--- src/rtl/mem_stage_pkg.sv ---
`default_nettype none
// ============================================================================
// Module      : mem_stage_pkg
// Description : Shared widths, LSU size codes, FSM encodings and the
//               alignment helper used by the memory-access stage.
// Revision    : 1.0 - initial release
// ============================================================================
package mem_stage_pkg;

    localparam int c_reg_bus = 64;

    localparam logic [2:0] c_lsu_b  = 3'b000;
    localparam logic [2:0] c_lsu_h  = 3'b001;
    localparam logic [2:0] c_lsu_w  = 3'b010;
    localparam logic [2:0] c_lsu_d  = 3'b011;
    localparam logic [2:0] c_lsu_bu = 3'b100;
    localparam logic [2:0] c_lsu_hu = 3'b101;
    localparam logic [2:0] c_lsu_wu = 3'b110;

    typedef logic [1:0] state_t;
    localparam state_t c_st_idle = 2'd0;
    localparam state_t c_st_req  = 2'd1;
    localparam state_t c_st_wait = 2'd2;

    // Natural alignment: size code in funct3[1:0] selects how many low bits must be zero.
    function automatic logic misaligned(input logic [2:0] funct3, input logic [2:0] addr_lo);
        logic r;
        r = 1'b0;
        case (funct3[1:0])
            2'd1:    r = addr_lo[0];
            2'd2:    r = |addr_lo[1:0];
            2'd3:    r = |addr_lo;
            default: r = 1'b0;
        endcase
        return r;
    endfunction

endpackage
`default_nettype wire

--- src/rtl/mem_lsu_align.sv ---
`default_nettype none
// ============================================================================
// Module      : mem_lsu_align
// Description : Combinational byte-lane steering: store data/mask placement
//               and load lane extraction with sign/zero extension.
// Revision    : 1.0 - initial release
// ============================================================================
module mem_lsu_align
    import mem_stage_pkg::*;
(
    input  logic [2:0]           i_funct3,
    input  logic [2:0]           i_addr_lo,
    input  logic [c_reg_bus-1:0] i_wdata,
    input  logic [c_reg_bus-1:0] i_rdata,
    output logic [c_reg_bus-1:0] o_wdata,
    output logic [7:0]           o_wmask,
    output logic [c_reg_bus-1:0] o_rdata
);

    logic [7:0]           w_base_mask;
    logic [c_reg_bus-1:0] w_shifted;

    always_comb begin
        w_base_mask = 8'h00;
        case (i_funct3[1:0])
            2'd0:    w_base_mask = 8'h01;
            2'd1:    w_base_mask = 8'h03;
            2'd2:    w_base_mask = 8'h0F;
            default: w_base_mask = 8'hFF;
        endcase
    end

    // Lanes shifted past byte 7 fall off the top of the doubleword.
    assign o_wmask   = w_base_mask << i_addr_lo;
    assign o_wdata   = i_wdata << {i_addr_lo, 3'b000};
    assign w_shifted = i_rdata >> {i_addr_lo, 3'b000};

    always_comb begin
        o_rdata = w_shifted;
        case (i_funct3)
            c_lsu_b:  o_rdata = {{56{w_shifted[7]}},  w_shifted[7:0]};
            c_lsu_h:  o_rdata = {{48{w_shifted[15]}}, w_shifted[15:0]};
            c_lsu_w:  o_rdata = {{32{w_shifted[31]}}, w_shifted[31:0]};
            c_lsu_bu: o_rdata = {56'd0, w_shifted[7:0]};
            c_lsu_hu: o_rdata = {48'd0, w_shifted[15:0]};
            c_lsu_wu: o_rdata = {32'd0, w_shifted[31:0]};
            default:  o_rdata = w_shifted;
        endcase
    end

endmodule
`default_nettype wire

--- src/rtl/mem_stage.sv ---
`default_nettype none
// ============================================================================
// Module      : mem_stage
// Description : Memory-access pipeline stage between EX and WB with a
//               req/gnt/rvalid data-memory port. Optional misaligned-access
//               trap enabled by defining MEM_MISALIGN_TRAP_EN.
// Revision    : 1.0 - initial release
// ============================================================================
module mem_stage
    import mem_stage_pkg::*;
(
    input  logic                 clk,
    input  logic                 rst,
    input  logic                 in_valid,
    output logic                 in_ready,
    input  logic                 in_mem_rd,
    input  logic                 in_mem_wr,
    input  logic [2:0]           in_funct3,
    input  logic [c_reg_bus-1:0] in_addr,
    input  logic [c_reg_bus-1:0] in_wdata,
    input  logic                 in_pc_to_reg,
    input  logic                 in_exe_to_reg,
    input  logic                 in_csr_to_reg,
    input  logic [c_reg_bus-1:0] in_exe_data,
    input  logic [c_reg_bus-1:0] in_pc_data,
    input  logic [c_reg_bus-1:0] in_csr_data,
    input  logic [4:0]           in_rd,
    input  logic                 in_rd_wen,
    output logic                 dmem_req,
    output logic                 dmem_we,
    output logic [c_reg_bus-1:0] dmem_addr,
    output logic [c_reg_bus-1:0] dmem_wdata,
    output logic [7:0]           dmem_wmask,
    input  logic                 dmem_gnt,
    input  logic                 dmem_rvalid,
    input  logic [c_reg_bus-1:0] dmem_rdata,
    output logic                 out_valid,
    output logic                 out_mem_to_reg,
    output logic                 out_pc_to_reg,
    output logic                 out_exe_to_reg,
    output logic                 out_csr_to_reg,
    output logic [c_reg_bus-1:0] out_mem_data,
    output logic [c_reg_bus-1:0] out_exe_data,
    output logic [c_reg_bus-1:0] out_pc_data,
    output logic [c_reg_bus-1:0] out_csr_data,
    output logic [4:0]           out_rd,
    output logic                 out_rd_wen,
    output logic                 out_misalign
);

    state_t               r_state;
    state_t               w_state_nxt;
    logic [c_reg_bus-1:0] r_addr;
    logic [c_reg_bus-1:0] r_wdata;
    logic [2:0]           r_funct3;
    logic                 r_we;
    logic                 w_accept;
    logic                 w_misalign;
    logic                 w_mem_go;
    logic                 w_done;
    logic [c_reg_bus-1:0] w_lane_wdata;
    logic [7:0]           w_lane_wmask;
    logic [c_reg_bus-1:0] w_load_data;

    assign in_ready = (r_state == c_st_idle);
    assign w_accept = in_valid & in_ready;

`ifdef MEM_MISALIGN_TRAP_EN
    assign w_misalign = (in_mem_rd | in_mem_wr) & misaligned(in_funct3, in_addr[2:0]);
`else
    assign w_misalign = 1'b0;
`endif

    assign w_mem_go = w_accept & (in_mem_rd | in_mem_wr) & ~w_misalign;

    // Lane steering works from captured values so the port stays stable while waiting for gnt.
    mem_lsu_align u_align (
        .i_funct3  (r_funct3),
        .i_addr_lo (r_addr[2:0]),
        .i_wdata   (r_wdata),
        .i_rdata   (dmem_rdata),
        .o_wdata   (w_lane_wdata),
        .o_wmask   (w_lane_wmask),
        .o_rdata   (w_load_data)
    );

    assign dmem_req   = (r_state == c_st_req);
    assign dmem_we    = r_we;
    assign dmem_addr  = {r_addr[c_reg_bus-1:3], 3'b000};
    assign dmem_wdata = w_lane_wdata;
    assign dmem_wmask = r_we ? w_lane_wmask : 8'h00;

    always_comb begin
        w_state_nxt = r_state;
        w_done      = 1'b0;
        case (r_state)
            c_st_idle: begin
                if (w_mem_go) begin
                    w_state_nxt = c_st_req;
                end else if (w_accept) begin
                    w_done = 1'b1;
                end
            end
            c_st_req: begin
                if (dmem_gnt) begin
                    w_state_nxt = r_we ? c_st_idle : c_st_wait;
                    w_done      = r_we;
                end
            end
            c_st_wait: begin
                if (dmem_rvalid) begin
                    w_state_nxt = c_st_idle;
                    w_done      = 1'b1;
                end
            end
            default: w_state_nxt = c_st_idle;
        endcase
    end

    always_ff @(posedge clk) begin
        if (rst) begin
            r_state  <= c_st_idle;
            r_addr   <= '0;
            r_wdata  <= '0;
            r_funct3 <= 3'b000;
            r_we     <= 1'b0;
        end else begin
            r_state <= w_state_nxt;
            if (w_mem_go) begin
                r_addr   <= in_addr;
                r_wdata  <= in_wdata;
                r_funct3 <= in_funct3;
                r_we     <= in_mem_wr;
            end
        end
    end

    // Pass-through fields load at accept; only the load result arrives later.
    always_ff @(posedge clk) begin
        if (rst) begin
            out_valid      <= 1'b0;
            out_mem_to_reg <= 1'b0;
            out_pc_to_reg  <= 1'b0;
            out_exe_to_reg <= 1'b0;
            out_csr_to_reg <= 1'b0;
            out_mem_data   <= '0;
            out_exe_data   <= '0;
            out_pc_data    <= '0;
            out_csr_data   <= '0;
            out_rd         <= 5'd0;
            out_rd_wen     <= 1'b0;
            out_misalign   <= 1'b0;
        end else begin
            out_valid <= w_done;
            if (w_accept) begin
                out_mem_to_reg <= in_mem_rd & ~w_misalign;
                out_pc_to_reg  <= in_pc_to_reg;
                out_exe_to_reg <= in_exe_to_reg;
                out_csr_to_reg <= in_csr_to_reg;
                out_mem_data   <= '0;
                out_exe_data   <= in_exe_data;
                out_pc_data    <= in_pc_data;
                out_csr_data   <= in_csr_data;
                out_rd         <= in_rd;
                out_rd_wen     <= in_rd_wen & ~in_mem_wr & ~w_misalign;
                out_misalign   <= w_misalign;
            end
            if ((r_state == c_st_wait) && dmem_rvalid) begin
                out_mem_data <= w_load_data;
            end
        end
    end

    a_no_rvalid_on_gnt : assert property (@(posedge clk) disable iff (rst)
        !((r_state == c_st_req) && dmem_gnt && dmem_rvalid));

endmodule
`default_nettype wire

--- config.mk ---
export PLATFORM = asap7
export DESIGN_NAME = mem_stage
export DESIGN_NICKNAME = d
export VERILOG_FILES = /design/src/rtl/mem_stage_pkg.sv /design/src/rtl/mem_lsu_align.sv /design/src/rtl/mem_stage.sv
export SDC_FILE = /design/constraint.sdc
export NUM_CORES = 1
export LEC_CHECK = 0
export BUFFER_PORTS_ARGS = -buffer_cell BUFx2_ASAP7_75t_R
export CAP_MARGIN = 40
export CORE_MARGIN = 2
export CORE_UTILIZATION = 40
export CORNER = BC
export CTS_CLUSTER_DIAMETER = 10
export DETAILED_ROUTE_END_ITERATION = 16
export PLACE_DENSITY = 0.73
export SYNTH_ARGS = -nofsm -noshare
export SYNTH_HDL_FRONTEND = slang
export SYNTH_SLANG_ARGS = --single-unit
--- constraint.sdc ---
# times in ps, capacitances in fF
create_clock -name clk -period 450 [get_ports clk]
set_input_delay 22.5 -clock clk [delete_from_list [all_inputs] [get_ports clk]]
set_output_delay 22.5 -clock clk [all_outputs]
set_load 1 [all_outputs]
--- asap7_excerpts/config.mk ---
# Excerpt of asap7/config.mk
# The design's config.mk overrides what is set with ?=.
export DONT_USE_CELLS          = *x1p*_ASAP7* *xp*_ASAP7*
export DONT_USE_CELLS          += SDF* ICG*
export MIN_ROUTING_LAYER       ?= M2
export MIN_CLK_ROUTING_LAYER   ?= M4
export MAX_ROUTING_LAYER       ?= M7
--- asap7_excerpts/tech.lef ---
# Excerpt of asap7/lef/asap7_tech_1x_201209.lef
LAYER M1
  TYPE ROUTING ;
  DIRECTION VERTICAL ;
  PITCH 0.036 ;
  WIDTH 0.018 ;
END M1
LAYER M2
  TYPE ROUTING ;
  DIRECTION HORIZONTAL ;
  WIDTH 0.018 ;
  PITCH 0.045 0.036 ;
END M2
LAYER M3
  TYPE ROUTING ;
  DIRECTION VERTICAL ;
  PITCH 0.036 ;
  WIDTH 0.018 ;
END M3
LAYER M4
  TYPE ROUTING ;
  DIRECTION HORIZONTAL ;
  PITCH 0.048 ;
  WIDTH 0.024 ;
END M4
LAYER M5
  TYPE ROUTING ;
  DIRECTION VERTICAL ;
  PITCH 0.048 ;
  WIDTH 0.024 ;
END M5
LAYER M6
  TYPE ROUTING ;
  DIRECTION HORIZONTAL ;
  PITCH 0.064 ;
  WIDTH 0.032 ;
END M6
LAYER M7
  TYPE ROUTING ;
  DIRECTION VERTICAL ;
  PITCH 0.064 ;
  WIDTH 0.032 ;
  TYPE ROUTING ;
  DIRECTION VERTICAL ;
END M7
# Excerpt of asap7/lef/asap7sc7p5t_28_R_1x_220121a.lef
SITE asap7sc7p5t
  CLASS CORE ;
  SIZE 0.054 BY 0.270 ;
END asap7sc7p5t
--- asap7_excerpts/setRC.tcl ---
# Excerpt of asap7/setRC.tcl
# Resistance in kohm and capacitance in fF, per um of wire. Final timing uses extracted values instead.
set_layer_rc -layer M2 -resistance 4.62311E-02 -capacitance 1.84542E-01
set_layer_rc -layer M3 -resistance 3.63251E-02 -capacitance 1.53955E-01
set_layer_rc -layer M4 -resistance 2.03083E-02 -capacitance 1.89434E-01
set_layer_rc -layer M5 -resistance 1.93005E-02 -capacitance 1.71593E-01
set_layer_rc -layer M6 -resistance 1.18619E-02 -capacitance 1.76146E-01
set_layer_rc -layer M7 -resistance 1.25311E-02 -capacitance 1.47030E-01
set_wire_rc -signal -resistance 3.23151E-02 -capacitance 1.73323E-01
set_wire_rc -clock -resistance 5.13971E-02 -capacitance 1.44549E-01
--- asap7_excerpts/cells.lib ---
/* Parts of the Liberty data used for synthesis and timing (excerpt, values as in the source).
   Cells: for some kinds of gate, the type with the most instances after synthesis (run 1). Some
   cells of the worst setup path after layout (run 1) are included. Delay tables are given for some
   arcs of that path, cut to the rows and columns near its slews and loads. Of an arc's conditions,
   only those that set its delay on the path are kept. Units and nominal conditions, the same in
   each file, are given once. Other cells, attributes and tables are omitted. */
/* asap7/lib/NLDM/asap7sc7p5t_AO_RVT_FF_nldm_211120.lib.gz */
library (asap7sc7p5t_AO_RVT_FF_nldm_211120) {
  delay_model : table_lookup;
  capacitive_load_unit (1,ff);
  leakage_power_unit : "1pW";
  time_unit : "1ps";
  voltage_unit : "1V";
  nom_temperature : 0;
  nom_voltage : 0.77;
  operating_conditions (PVT_0P77V_0C) {
    process : 1;
    temperature : 0;
    voltage : 0.77;
  }
  lu_table_template (delay_template_7x7_x1) {
    variable_1 : input_net_transition;
    variable_2 : total_output_net_capacitance;
  }
  cell (AOI211x1_ASAP7_75t_R) {
    area : 0.17496;
    pin (Y) {
      direction : output;
      function : "(!A1 * !B * !C) + (!A2 * !B * !C)";
      timing () {
        related_pin : "A2";
        timing_sense : negative_unate;
        timing_type : combinational;
        cell_fall (delay_template_7x7_x1) {
          index_1 ("20, 40");
          index_2 ("0.72, 1.44");
          values ( \
            "15.9487, 18.989", \
            "20.3911, 24.2984" \
          );
        }
      }
    }
    pin (A1) {
      direction : input;
      capacitance : 0.91577;
      rise_capacitance : 0.9071;
      fall_capacitance : 0.91577;
    }
    pin (A2) {
      direction : input;
      capacitance : 0.997;
      rise_capacitance : 0.981187;
      fall_capacitance : 0.997;
    }
    pin (B) {
      direction : input;
      capacitance : 0.975073;
      rise_capacitance : 0.958762;
      fall_capacitance : 0.975073;
    }
    pin (C) {
      direction : input;
      capacitance : 1.05968;
      rise_capacitance : 1.05968;
      fall_capacitance : 1.05803;
    }
  }
}
/* asap7/lib/NLDM/asap7sc7p5t_INVBUF_RVT_FF_nldm_220122.lib.gz */
library (asap7sc7p5t_INVBUF_RVT_FF_nldm_211120) {
  lu_table_template (delay_template_7x7_x1) {
    variable_1 : input_net_transition;
    variable_2 : total_output_net_capacitance;
  }
  cell (BUFx2_ASAP7_75t_R) {
    area : 0.0729;
    leakage_power () {
      value : 86.9786;
    }
    pin (Y) {
      direction : output;
      function : "A";
    }
    pin (A) {
      direction : input;
      capacitance : 0.577042;
      rise_capacitance : 0.577042;
      fall_capacitance : 0.576706;
    }
  }
  cell (BUFx6f_ASAP7_75t_R) {
    area : 0.1458;
    pin (Y) {
      direction : output;
      function : "A";
      timing () {
        related_pin : "A";
        timing_sense : positive_unate;
        timing_type : combinational;
        cell_fall (delay_template_7x7_x1) {
          index_1 ("40, 80, 160");
          index_2 ("46.08, 92.16, 184.32");
          values ( \
            "39.6808, 57.9089, 94.2168", \
            "46.4456, 64.7215, 101.006", \
            "55.8543, 74.0139, 110.301" \
          );
        }
      }
    }
    pin (A) {
      direction : input;
      capacitance : 1.33316;
      rise_capacitance : 1.33316;
      fall_capacitance : 1.32962;
    }
  }
  cell (INVx1_ASAP7_75t_R) {
    area : 0.04374;
    leakage_power () {
      value : 32.6162;
    }
    pin (Y) {
      direction : output;
      function : "!A";
    }
    pin (A) {
      direction : input;
      capacitance : 0.683716;
      rise_capacitance : 0.683678;
      fall_capacitance : 0.683716;
    }
  }
}
/* asap7/lib/NLDM/asap7sc7p5t_OA_RVT_FF_nldm_211120.lib.gz */
library (asap7sc7p5t_OA_RVT_FF_nldm_211120) {
  lu_table_template (delay_template_7x7_x1) {
    variable_1 : input_net_transition;
    variable_2 : total_output_net_capacitance;
  }
  cell (OA211x2_ASAP7_75t_R) {
    area : 0.11664;
    leakage_power () {
      value : 109.87;
    }
    pin (Y) {
      direction : output;
      function : "(A1 * B * C) + (A2 * B * C)";
    }
    pin (A1) {
      direction : input;
      capacitance : 0.541166;
      rise_capacitance : 0.536639;
      fall_capacitance : 0.541166;
    }
    pin (A2) {
      direction : input;
      capacitance : 0.570419;
      rise_capacitance : 0.570067;
      fall_capacitance : 0.570419;
    }
    pin (B) {
      direction : input;
      capacitance : 0.437017;
      rise_capacitance : 0.437017;
      fall_capacitance : 0.430291;
    }
    pin (C) {
      direction : input;
      capacitance : 0.447261;
      rise_capacitance : 0.447261;
      fall_capacitance : 0.439142;
    }
  }
  cell (OA21x2_ASAP7_75t_R) {
    area : 0.10206;
    pin (Y) {
      direction : output;
      function : "(A1 * B) + (A2 * B)";
      timing () {
        related_pin : "B";
        timing_sense : positive_unate;
        timing_type : combinational;
        when : "(A1 * !A2)";
        cell_rise (delay_template_7x7_x1) {
          index_1 ("5, 10, 20");
          index_2 ("1.44, 2.88, 5.76");
          values ( \
            "16.2206, 18.7715, 23.1502", \
            "17.1387, 19.688, 24.067", \
            "18.9316, 21.4773, 25.8598" \
          );
        }
      }
    }
    pin (A1) {
      direction : input;
      capacitance : 0.618357;
      rise_capacitance : 0.61012;
      fall_capacitance : 0.618357;
    }
    pin (A2) {
      direction : input;
      capacitance : 0.64849;
      rise_capacitance : 0.64849;
      fall_capacitance : 0.648421;
    }
    pin (B) {
      direction : input;
      capacitance : 0.636321;
      rise_capacitance : 0.636321;
      fall_capacitance : 0.629252;
    }
  }
}
/* asap7/lib/NLDM/asap7sc7p5t_SIMPLE_RVT_FF_nldm_211120.lib.gz */
library (asap7sc7p5t_SIMPLE_RVT_FF_nldm_250407) {
  lu_table_template (delay_template_7x7) {
    variable_1 : input_net_transition;
    variable_2 : total_output_net_capacitance;
  }
  cell (AND2x2_ASAP7_75t_R) {
    area : 0.08748;
    pin (Y) {
      direction : output;
      function : "(A * B)";
      timing () {
        related_pin : "B";
        timing_sense : positive_unate;
        timing_type : combinational;
        cell_fall (delay_template_7x7) {
          index_1 ("160, 320");
          index_2 ("1.44, 2.88");
          values ( \
            "40.1348, 43.0062", \
            "54.5025, 57.6843" \
          );
        }
      }
    }
    pin (A) {
      direction : input;
      capacitance : 0.565527;
      rise_capacitance : 0.565527;
      fall_capacitance : 0.554236;
    }
    pin (B) {
      direction : input;
      capacitance : 0.577011;
      rise_capacitance : 0.576139;
      fall_capacitance : 0.577011;
    }
  }
  cell (OR2x2_ASAP7_75t_R) {
    area : 0.08748;
    cell_leakage_power : 106.799;
    leakage_power () {
      value : 106.799;
    }
    pin (Y) {
      direction : output;
      function : "(A) + (B)";
    }
    pin (A) {
      direction : input;
      capacitance : 0.574119;
      rise_capacitance : 0.561511;
      fall_capacitance : 0.574119;
    }
    pin (B) {
      direction : input;
      capacitance : 0.572042;
      rise_capacitance : 0.572042;
      fall_capacitance : 0.571471;
    }
  }
}
/* asap7/lib/NLDM/asap7sc7p5t_SEQ_RVT_FF_nldm_220123.lib */
library (asap7sc7p5t_SEQ_RVT_FF_nldm_220123) {
  lu_table_template (delay_template_7x7) {
    variable_1 : input_net_transition;
    variable_2 : total_output_net_capacitance;
  }
  cell (DFFHQNx1_ASAP7_75t_R) {
    area : 0.2916;
    leakage_power () {
      value : 150.698;
    }
    pin (QN) {
      direction : output;
      function : "IQN";
    }
    pin (CLK) {
      direction : input;
      capacitance : 0.52201;
      rise_capacitance : 0.517449;
      fall_capacitance : 0.52201;
    }
    pin (D) {
      direction : input;
      capacitance : 0.62135;
      rise_capacitance : 0.62135;
      fall_capacitance : 0.619256;
    }
    ff (IQN,IQNN) {
      clocked_on : "CLK";
      next_state : "!D";
    }
  }
  cell (DFFHQNx3_ASAP7_75t_R) {
    area : 0.32076;
    pin (QN) {
      direction : output;
      function : "IQN";
      timing () {
        related_pin : "CLK";
        timing_sense : non_unate;
        timing_type : rising_edge;
        cell_fall (delay_template_7x7) {
          index_1 ("10, 20");
          index_2 ("5.76, 11.52, 23.04");
          values ( \
            "56.0784, 64.429, 77.0307", \
            "58.8273, 67.1793, 79.7628" \
          );
        }
      }
    }
    pin (CLK) {
      direction : input;
      capacitance : 0.522174;
      rise_capacitance : 0.518012;
      fall_capacitance : 0.522174;
    }
    pin (D) {
      direction : input;
      capacitance : 0.621641;
      rise_capacitance : 0.621641;
      fall_capacitance : 0.619516;
    }
    ff (IQN,IQNN) {
      clocked_on : "CLK";
      next_state : "!D";
    }
  }
}
# After elaboration in Yosys (flattened, before gate mapping)
# Index checks and enable logic that the tools add are counted.
[totals]
reg_bits = 401
input_bits = 403
[op_classes]
eq_ne = 12
n_shift = 3
muxes = 15
n_bitwise = 5
reduce_logical = 6
[ops]
columns = ["cell", "count"]
rows = [
  ["$pmux 64 s6", 1],
  ["$mux 64", 2],
  ["$shl 64x6->64", 1],
  ["$shr 64x6->64", 1],
  ["$pmux 8 s3", 1],
  ["$eq 3x3->1 const B", 3],
  ["$mux 2", 4],
  ["$mux 8", 1],
  ["$shl 8x3->8", 1],
  ["$pmux 2 s3", 1],
  ["$eq 2x1->1 const B", 2],
  ["$eq 2x2->1 const B", 2],
  ["$logic_not 2->1", 2],
  ["$mux 1", 4],
  ["$ne 2x1->1 const B", 2],
  ["$and 1x1->1", 3],
  ["$eq 3x1->1 const B", 1],
  ["$eq 3x2->1 const B", 1],
  ["$logic_not 3->1", 1],
  ["$pmux 1 s3", 1],
  ["$reduce_and 3->1", 1],
  ["$ne 2x2->1 const B", 1],
  ["$reduce_bool 2->1", 1],
  ["$logic_and 1x1->1", 1],
  ["2 further kinds", 2],
]

# Longest topological paths before layout
# Gate-level depths: netlist (run 1).
[depth]
ltp_word = 5
mapped_depth = 9

# Hierarchy
# A second synthesis (run 1) with hierarchy kept.
[unflattened]
cells_unflattened = 2533
area_unflattened_um2 = 303.920
[by_module_without_submodules]
columns = ["module", "n_inst", "cells_per_inst", "area_each_um2", "seq_area_each_um2"]
rows = [
  ["mem_stage", 1, 1778, 229.781, 116.932],
  ["mem_lsu_align", 1, 755, 74.139, 0.000],
]

# Worst setup path after synthesis (run 1)
# No wires, ideal clock.
[synth_path]
path_kind = "register to output"
startpoint = "register r_addr[0]"
endpoint = "output port dmem_wdata[50]"
arrival_time_ps = 193.1
t_required_ps = 427.5
slack_ps = 234.4
stages_incl_launch_ff = 10
path_buffers = 4
cell_sequence = "DFFHQNx1 BUFx6f BUFx4f BUFx2 BUFx2 NAND2x1 OA21x2 AOI211x1 INVx1 OA21x2"
[synth_via]
elab_chain_len = 1
[synth_rtl]
columns = ["item", "line", "source"]
rows = [
  ["start: declaration", "mem_stage.sv:53", "logic [c_reg_bus-1:0] r_addr;"],
  ["start signal: assignment", "mem_stage.sv:130", "r_addr <= in_addr;"],
  ["$shl 64x6->64", "mem_lsu_align.sv:35", "assign o_wdata = i_wdata << {i_addr_lo, 3'b000};"],
  ["end: declaration", "mem_stage.sv:32", "output logic [c_reg_bus-1:0] dmem_wdata,"],
]
# Every way passes these cells.

# Worst setup path in the final report (run 1)
[layout_path]
startpoint = "register r_addr[0]"
endpoint = "output port dmem_wdata[58]"
# Same word-level chain as after synthesis.

# Use of the excerpt's cells after synthesis (run 1)
[synth_cell_usage]
columns = ["lib_cell", "count", "area_um2"]
rows = [
  ["DFFHQNx1", 401, 116.932],
  ["INVx1", 393, 17.190],
  ["OA211x2", 386, 45.023],
  ["BUFx2", 256, 18.662],
  ["OR2x2", 218, 19.071],
  ["OA21x2", 95, 9.696],
  ["AND2x2", 94, 8.223],
  ["AOI211x1", 44, 7.698],
  ["BUFx6f", 5, 0.729],
  ["other types (29)", 610, 62.781],
  ["all cells", 2502, 306.005],
]

# Worst setup path after layout (run 1), arc by arc
# Loads are pin plus wire capacitance. Wire resistance can move a delay away from a plain table lookup.
[layout_launch]
path_kind = "register to output"
launch_clock_arrival_ps = 77.2
[layout_path_arcs]
columns = ["lib_cell", "arc", "edges", "wire_delay_in_ps", "input_slew_ps", "fanout", "load_fF", "arc_delay_ps", "t_out_ps"]
rows = [
  ["DFFHQNx3", "CLK to QN", "rise to fall", 0.0, 14.4, 19, 17.74, 70.5, 147.8],
  ["BUFx6f", "A to Y", "fall to fall", 2.0, 53.0, 101, 92.84, 33.5, 183.3],
  ["AND2x2", "B to Y", "fall to fall", 69.0, 222.3, 1, 1.26, 45.3, 297.7],
  ["AOI21x1", "B to Y", "fall to rise", 0.0, 12.4, 2, 2.27, 13.8, 311.5],
  ["AOI211x1", "A2 to Y", "rise to fall", 0.1, 30.1, 1, 0.74, 18.3, 329.9],
  ["INVx1", "A to Y", "fall to rise", 0.1, 27.6, 1, 0.78, 10.0, 340.0],
  ["OA21x2", "B to Y", "rise to rise", 0.1, 11.7, 1, 1.31, 17.2, 357.2],
  ["BUFx2", "A to Y", "rise to rise", 0.2, 11.0, 1, 1.51, 14.7, 372.1],
]
[layout_path_end]
arrival_time_ps = 372.3
t_required_ps = 427.5
slack_ps = 55.2

==> out/metrics.cfg, run 1 <==
[status]
outcome=finished, violations left
failed_checks=hold timing

[sta]
clock_skew_ps=10.0
tightest_slew_ps=232
fmax_mhz=2530
timing.final.ws_setup_ps=55.2
min_period_ps=395
rsz0062_at_grt=no
finalSetupTns_ps=0
post-route-period-util_pct=87.7
setup_viol=0
relSlewSlack_pct=27.6
drv_slew=0
hold_ws_ps=-0.565
final_hold_viol_count=1

[clock_tree]
h-tree-depth=1
cts_setup_buffers=0
path_clk_slew_ps=16
cts_root_buffer=BUFx8
cts_tree=done
cts_buffers=27
clk_latency_ps=77
cts_max_path_buffers=3
cts_num_sinks=401

[setup_path]
cp.required_ps=428
max_stage_delay_ps=71
crit_path_end_kind=primary output
cp_max_fo=101
crit_family=flip-flops
cp_slowest_cell=DFFHQNx3
critical_path_class=flip-flop to primary output
crit_chain=BUFx6f, AND2x2, AOI21x1, AOI211x1, INVx1, OA21x2, BUFx2
crit_arrival_ps=372
critPathBufInv=3
startpoint_type=flip-flop

[synthesis]
netlist_instances=2502
synth_cell_type_count=38
syn_avg_cell_area_um2=0.122
synth-async-reset-ratio_pct=0
yosys.area.top_type_share_pct=38.2
mappedNetlistArea_um2=306
synth_top_area_cell=DFFHQNx1
ys_top_cells_by_area=DFFHQNx1 38%, OA211x2 15%, OR2x2 6.2%, BUFx2 6.1%, NAND2x1 6.0%
ys_seq_area_share_pct=38.2
ys.flop_type=DFFHQNx1
synth_warnings=1
synth-seq-cells=401

[drt]
dr.pass1.iters=6
drc=0
ant_nets=0
wl_um=14100
vias=34700
drtIter0Drc=1200
avgViaCountPerCell=7.37
wire_per_inst_um=3.01

[floorplan]
start_util_pct=40.7
ios=810
die_h_um=31.7
core_area_um2=752
die-width_um=31.7
rows=101
die_area_mm2=0.00100

[global_routing]
grt_max_degree=102
gr-total-overflow=0
track_usage_pct=13.4
grt_pass1_vias=26200
grt_pass1_wl_um=16800

[power_and_ir_drop]
ir_drop_mv=4.34
leakagePower_nw=294
finalPower_mw=4.31
power.density_mw_per_mm2=9240

[final_layout]
postLayoutCoreUtil_pct=62.1
drive_gt1_share_pct=69.2
multi_input_area_um2=151
fillers=2982
fin_area_um2=467
ff_latch_area_um2=117
area_growth_pct=52.6
final_nets=4836
diodes=0
layout.cells.non_filler=4707

[place]
portBuffers=805
placed_area_um2=355
routabilityCongestion=0.629
place_hpwl_um=8320
post-place-cells=3313
preCtsSetupSlack_ps=119

[worst_hold_path]
hold_class=input port to flip-flop

[job]
cap_violations=0

layer usage:
layer	part of all wire (%)	global-route usage [%]	wire (um)	vias up
M7	0.021	0	3	-
M6	0.078	0	11	6
M5	6.4	4.52	908	18
M4	19	8.35	2640	720
M3	46	25.6	6520	4024
M2	29	27.7	4060	17800
M1	-	-	-	12100
where the power goes:
group / internal [mW] / switching (mW)
combinational: 0.804 / 0.658
clock: 0.659 / 0.635
sequential: 1.48 / 0.0781
cell type report:
cell class | count | area share (%)
repair buffers | 2178 | 34.3
inverters | 395 | 3.71
clock inverters | 14 | 0.946
clock buffers | 36 | 2.08
well taps | 253 | 1.58
multi-input cells | 1426 | 32.3
flip-flops and latches | 401 | 25.0
tie cells | 4 | 0.0375
worst min-delay path, delay by kind of cell:
kind                   cells  cell delay, ps
AO/OA/AOI/OAI              5              56
buffers and inverters      1              12
cell usage after synthesis, drive strengths merged, types with 5 or more instances:
library cell	count
OR2	218
AO32	5
NAND2	210
AO222	11
OA22	26
AOI21	33
OR3	18
DFFHQN	401
OAI21	19
AO211	8
BUF	279
AOI22	13
AOI211	44
AND2	95
NOR2	56
OAI22	13
AO221	11
OA211	386
AO22	12
INV	395
OA21	95
AND3	19
AO21	121
cells by family after synthesis:
group	after synthesis	share of synthesized area, %
other	1	0.0143
AOI/OAI and AO/OA	805	31.4
buffers and inverters	674	12.5
DFF	401	38.2
and+or+nand+nor	621	17.9
cells in the final DEF (no fill, tap or decap), types with 2 or more instances in the layout:
cell type / instances
DFFHQNx2: 2
AND3x4: 2
BUFx4f: 4
AOI21x1: 33
OAI22x1: 13
TIELOx1: 4
BUFx16f: 25
OA22x2: 26
INVx1: 392
OR3x1: 18
AO32x1: 5
OAI21x1: 19
AO211x2: 8
AO21x1: 120
CKINVDCx5p33: 2
AOI22x1: 13
INVx2: 2
BUFx2: 2150
OA211x2: 386
BUFx8: 3
AO221x1: 11
INVx13: 3
NOR2x1: 56
OA31x2: 3
BUFx3: 15
AND3x1: 17
OA21x2: 95
AND4x1: 2
BUFx6f: 13
CKINVDCx9p33: 2
AOI211x1: 44
OA221x2: 4
AO222x2: 11
AO22x1: 12
BUFx12: 4
DFFHQNx1: 398
NAND2x1: 209
AND2x2: 94
OR2x2: 218
timing repair:
action,4_1_cts,5_1_grt
resized for setup,0,0
hold endpoints to repair,386,374
hold buffers,673,671
path summary, 6_finish.rpt:
check                    from  slack [ps]                to  depth (start not counted)
min reg2reg  out_mem_data[12]          45  out_mem_data[12]                          2
max                 r_addr[0]          55    dmem_wdata[58]                          7
min            dmem_rdata[20]        -0.6  out_mem_data[12]                          6
max reg2reg         r_addr[2]         117  out_mem_data[20]                          6
Note: power is estimated with default switching activity, not from simulation.
==> inputs of run 2 (changes only) <==
Settings changed: CELL_PAD_IN_SITES_DETAIL_PLACEMENT set to 2, CELL_PAD_IN_SITES_GLOBAL_PLACEMENT set to 2, CORE_UTILIZATION 40 to 34, PLACE_DENSITY 0.73 to 0.95.
==> run 2 against run 1 <==
Compared with the run above:
- the run now ends clean
- hold slack gained 1.9 ps
- wire length grew 56%
- via count grew 9.6%
- maximum frequency shrank 7.9%
- clock-buffer cell count is the same
- utilization shrank 9.8 points
- cell area shrank 0.57%
- flip-flop and latch count is the same
==> out/metrics.cfg, run 2 (synthesis gave the netlist of run 1 again) <==
[status]
outcome=finished clean

[sta]
timing.final.ws_setup_ps=21.6  ; -33.6 ps
final_hold_viol_count=0  ; -1
setup_viol=0  ; unchanged
relSlewSlack_pct=13.2  ; -14 points
clock_skew_ps=13.2  ; +3.15 ps
finalSetupTns_ps=0  ; unchanged
post-route-period-util_pct=95.2  ; +7.5 points
tightest_slew_ps=278  ; +46.2 ps
min_period_ps=428  ; +33.6 ps
drv_slew=0  ; unchanged
fmax_mhz=2330  ; -7.9%
rsz0062_at_grt=no

[floorplan]
die_h_um=34  ; +7.4%
ios=810  ; unchanged
die-width_um=34  ; +7.4%
start_util_pct=34.4  ; -6.2 points
die_area_mm2=0.00116  ; +15%
rows=110  ; +8.9%
core_area_um2=889  ; +18%

[power_and_ir_drop]
power.density_mw_per_mm2=9890  ; +7.0%
leakagePower_nw=292  ; -0.56%
ir_drop_mv=4.53  ; +4.5%
finalPower_mw=4.59  ; +6.4%

[clock_tree]
cts_num_sinks=401  ; unchanged
cts_setup_buffers=0  ; unchanged
clk_latency_ps=81  ; +3 ps
cts_max_path_buffers=3  ; unchanged
h-tree-depth=1  ; unchanged
path_clk_slew_ps=20  ; +4 ps
cts_buffers=30  ; +11%
cts_tree=done
cts_root_buffer=BUFx8

[global_routing]
track_usage_pct=16.6  ; +3.2 points
grt_pass1_vias=29100  ; +11%
grt_util_m3_pct=35.3  ; +9.7 points
grt_pass1_wl_um=22700  ; +35%
gr-total-overflow=0  ; unchanged
m4_usage_pct=9.24  ; +0.89 points
grt_util_m2_pct=31.5  ; +3.8 points
grt_max_degree=142  ; +39%
top_usage_layer=M3

[drt]
ant_nets=0  ; unchanged
drc=0  ; unchanged
vias=38000  ; +9.6%
dr.pass1.iters=4  ; -2
drtIter0Drc=1023  ; -15%
wire_per_inst_um=4.75  ; +58%
avgViaCountPerCell=8.16  ; +11%
wl_um=22100  ; +56%

[setup_path]
worstSetupStartpoint=r_addr[0]
ff2ff_setup_slack_ps=82  ; -35 ps
cp.required_ps=428  ; about the same
crit_arrival_ps=406  ; +34 ps
cp_max_fo=51  ; -50%
r2r-start=r_state[0]
critical_path_class=flip-flop to primary output
startpoint_type=flip-flop
crit_path_end_kind=primary output
reg2reg_to=r_addr[12]
reg2reg_depth=6  ; unchanged
crit_path_end=dmem_wdata[59]

[place]
placed_area_um2=356  ; +0.16%
routabilityCongestion=0.611  ; -2.9%
preCtsSetupSlack_ps=113  ; -5.65 ps
place_hpwl_um=9950  ; +20%
portBuffers=805  ; unchanged

[final_layout]
layout_commonest_cell=BUFx2
fillers=6512  ; +120%
final_nets=4766  ; -1.4%
area_growth_pct=51.8
diodes=0  ; unchanged
fin_area_um2=464  ; -0.57%
layout_common_cells=2077 x BUFx2, 398 x DFFHQNx1, 392 x INVx1, 386 x OA211x2, 218 x OR2x2
drive_gt1_share_pct=68.8  ; -0.47 points

[worst_hold_path]
min_path_cells=5  ; -1
hold_class=input port to flip-flop

[job]
cap_violations=0  ; unchanged

-- run 2: cell types whose count changed in the layout (fill, tap and decap cells not counted), sizes merged --
cell     delta
BUF        -73
CKINVDC     +3
INV         +3
-- run 2: worst min path at each step --
stage / end / slack [ps] / start
6_report: out_pc_data[17] / 1 / in_pc_data[17]
5_1_grt: out_pc_data[17] / -3 / in_pc_data[17]
4_1_cts: out_pc_data[35] / -41 / in_pc_data[35]
3_5_place_dp: out_mem_data[8] / 45 / out_mem_data[8]
3_3_place_gp: out_mem_data[13] / 45 / out_mem_data[13]
2_1_floorplan: r_state[0] / 30 / dmem_gnt
-- run 2: layout make-up --
| class | instances | area (um2) | area share (%) |
|---|---|---|---|
| Clock inverter | 20 | 5.39 | 1.16 |
| Multi-Input combinational cell | 1426 | 151 | 32.5 |
| Inverter | 395 | 17.3 | 3.73 |
| Clock buffer | 36 | 10.6 | 2.27 |
| Sequential cell | 401 | 117 | 25.2 |
| Tie cell | 4 | 0.175 | 0.0377 |
| Timing Repair Buffer | 2105 | 155 | 33.4 |
| Tap cell | 276 | 8.05 | 1.73 |
-- run 2: power breakdown --
| part | switching, mW | total [mW] | internal, mW |
|---|---|---|---|
| Sequential | 0.110 | 1.59 | 1.48 |
| Clock | 0.694 | 1.42 | 0.730 |
| Combinational | 0.778 | 1.58 | 0.800 |
| Total | 1.58 | 4.59 | 3.01 |
-- run 2: per-layer routing --
| layer | part of all wire [%] | wire (um) | up-vias |
|---|---|---|---|
| M4 | 16 | 3490 | 852 |
| M1 | - | - | 12000 |
| M7 | 0.090 | 20 | - |
| M5 | 7.6 | 1680 | 20 |
| M6 | 0.063 | 14 | 4 |
| M3 | 47 | 10400 | 4227 |
| M2 | 29 | 6480 | 20900 |
-- run 2: worst max-delay path: stages, from the launching register on --
cell and delay, ps:
DFFHQNx3 68, INVx2 54, BUFx6f 33, AO21x1 35
NOR2x1 12, AO21x1 26, OR2x2 19, OA31x2 20
BUFx2 15
-- run 2: stage by stage --
stage	cells	utilization, %	hold slack, ps
2_1_floorplan	2505	-	30.3
3_3_place_gp	3335	40.0	44.9
3_5_place_dp	3336	40.0	44.9
4_1_cts	4071	47.4	-41.2
5_1_grt	4663	52.3	-2.78
6_report	4663	52.3	1.36
-- run 2: repair_timing --
action	4_1_cts	5_1_grt
endpoints found under the hold margin	393	343
hold buffers	679	591
resized for setup	0	0
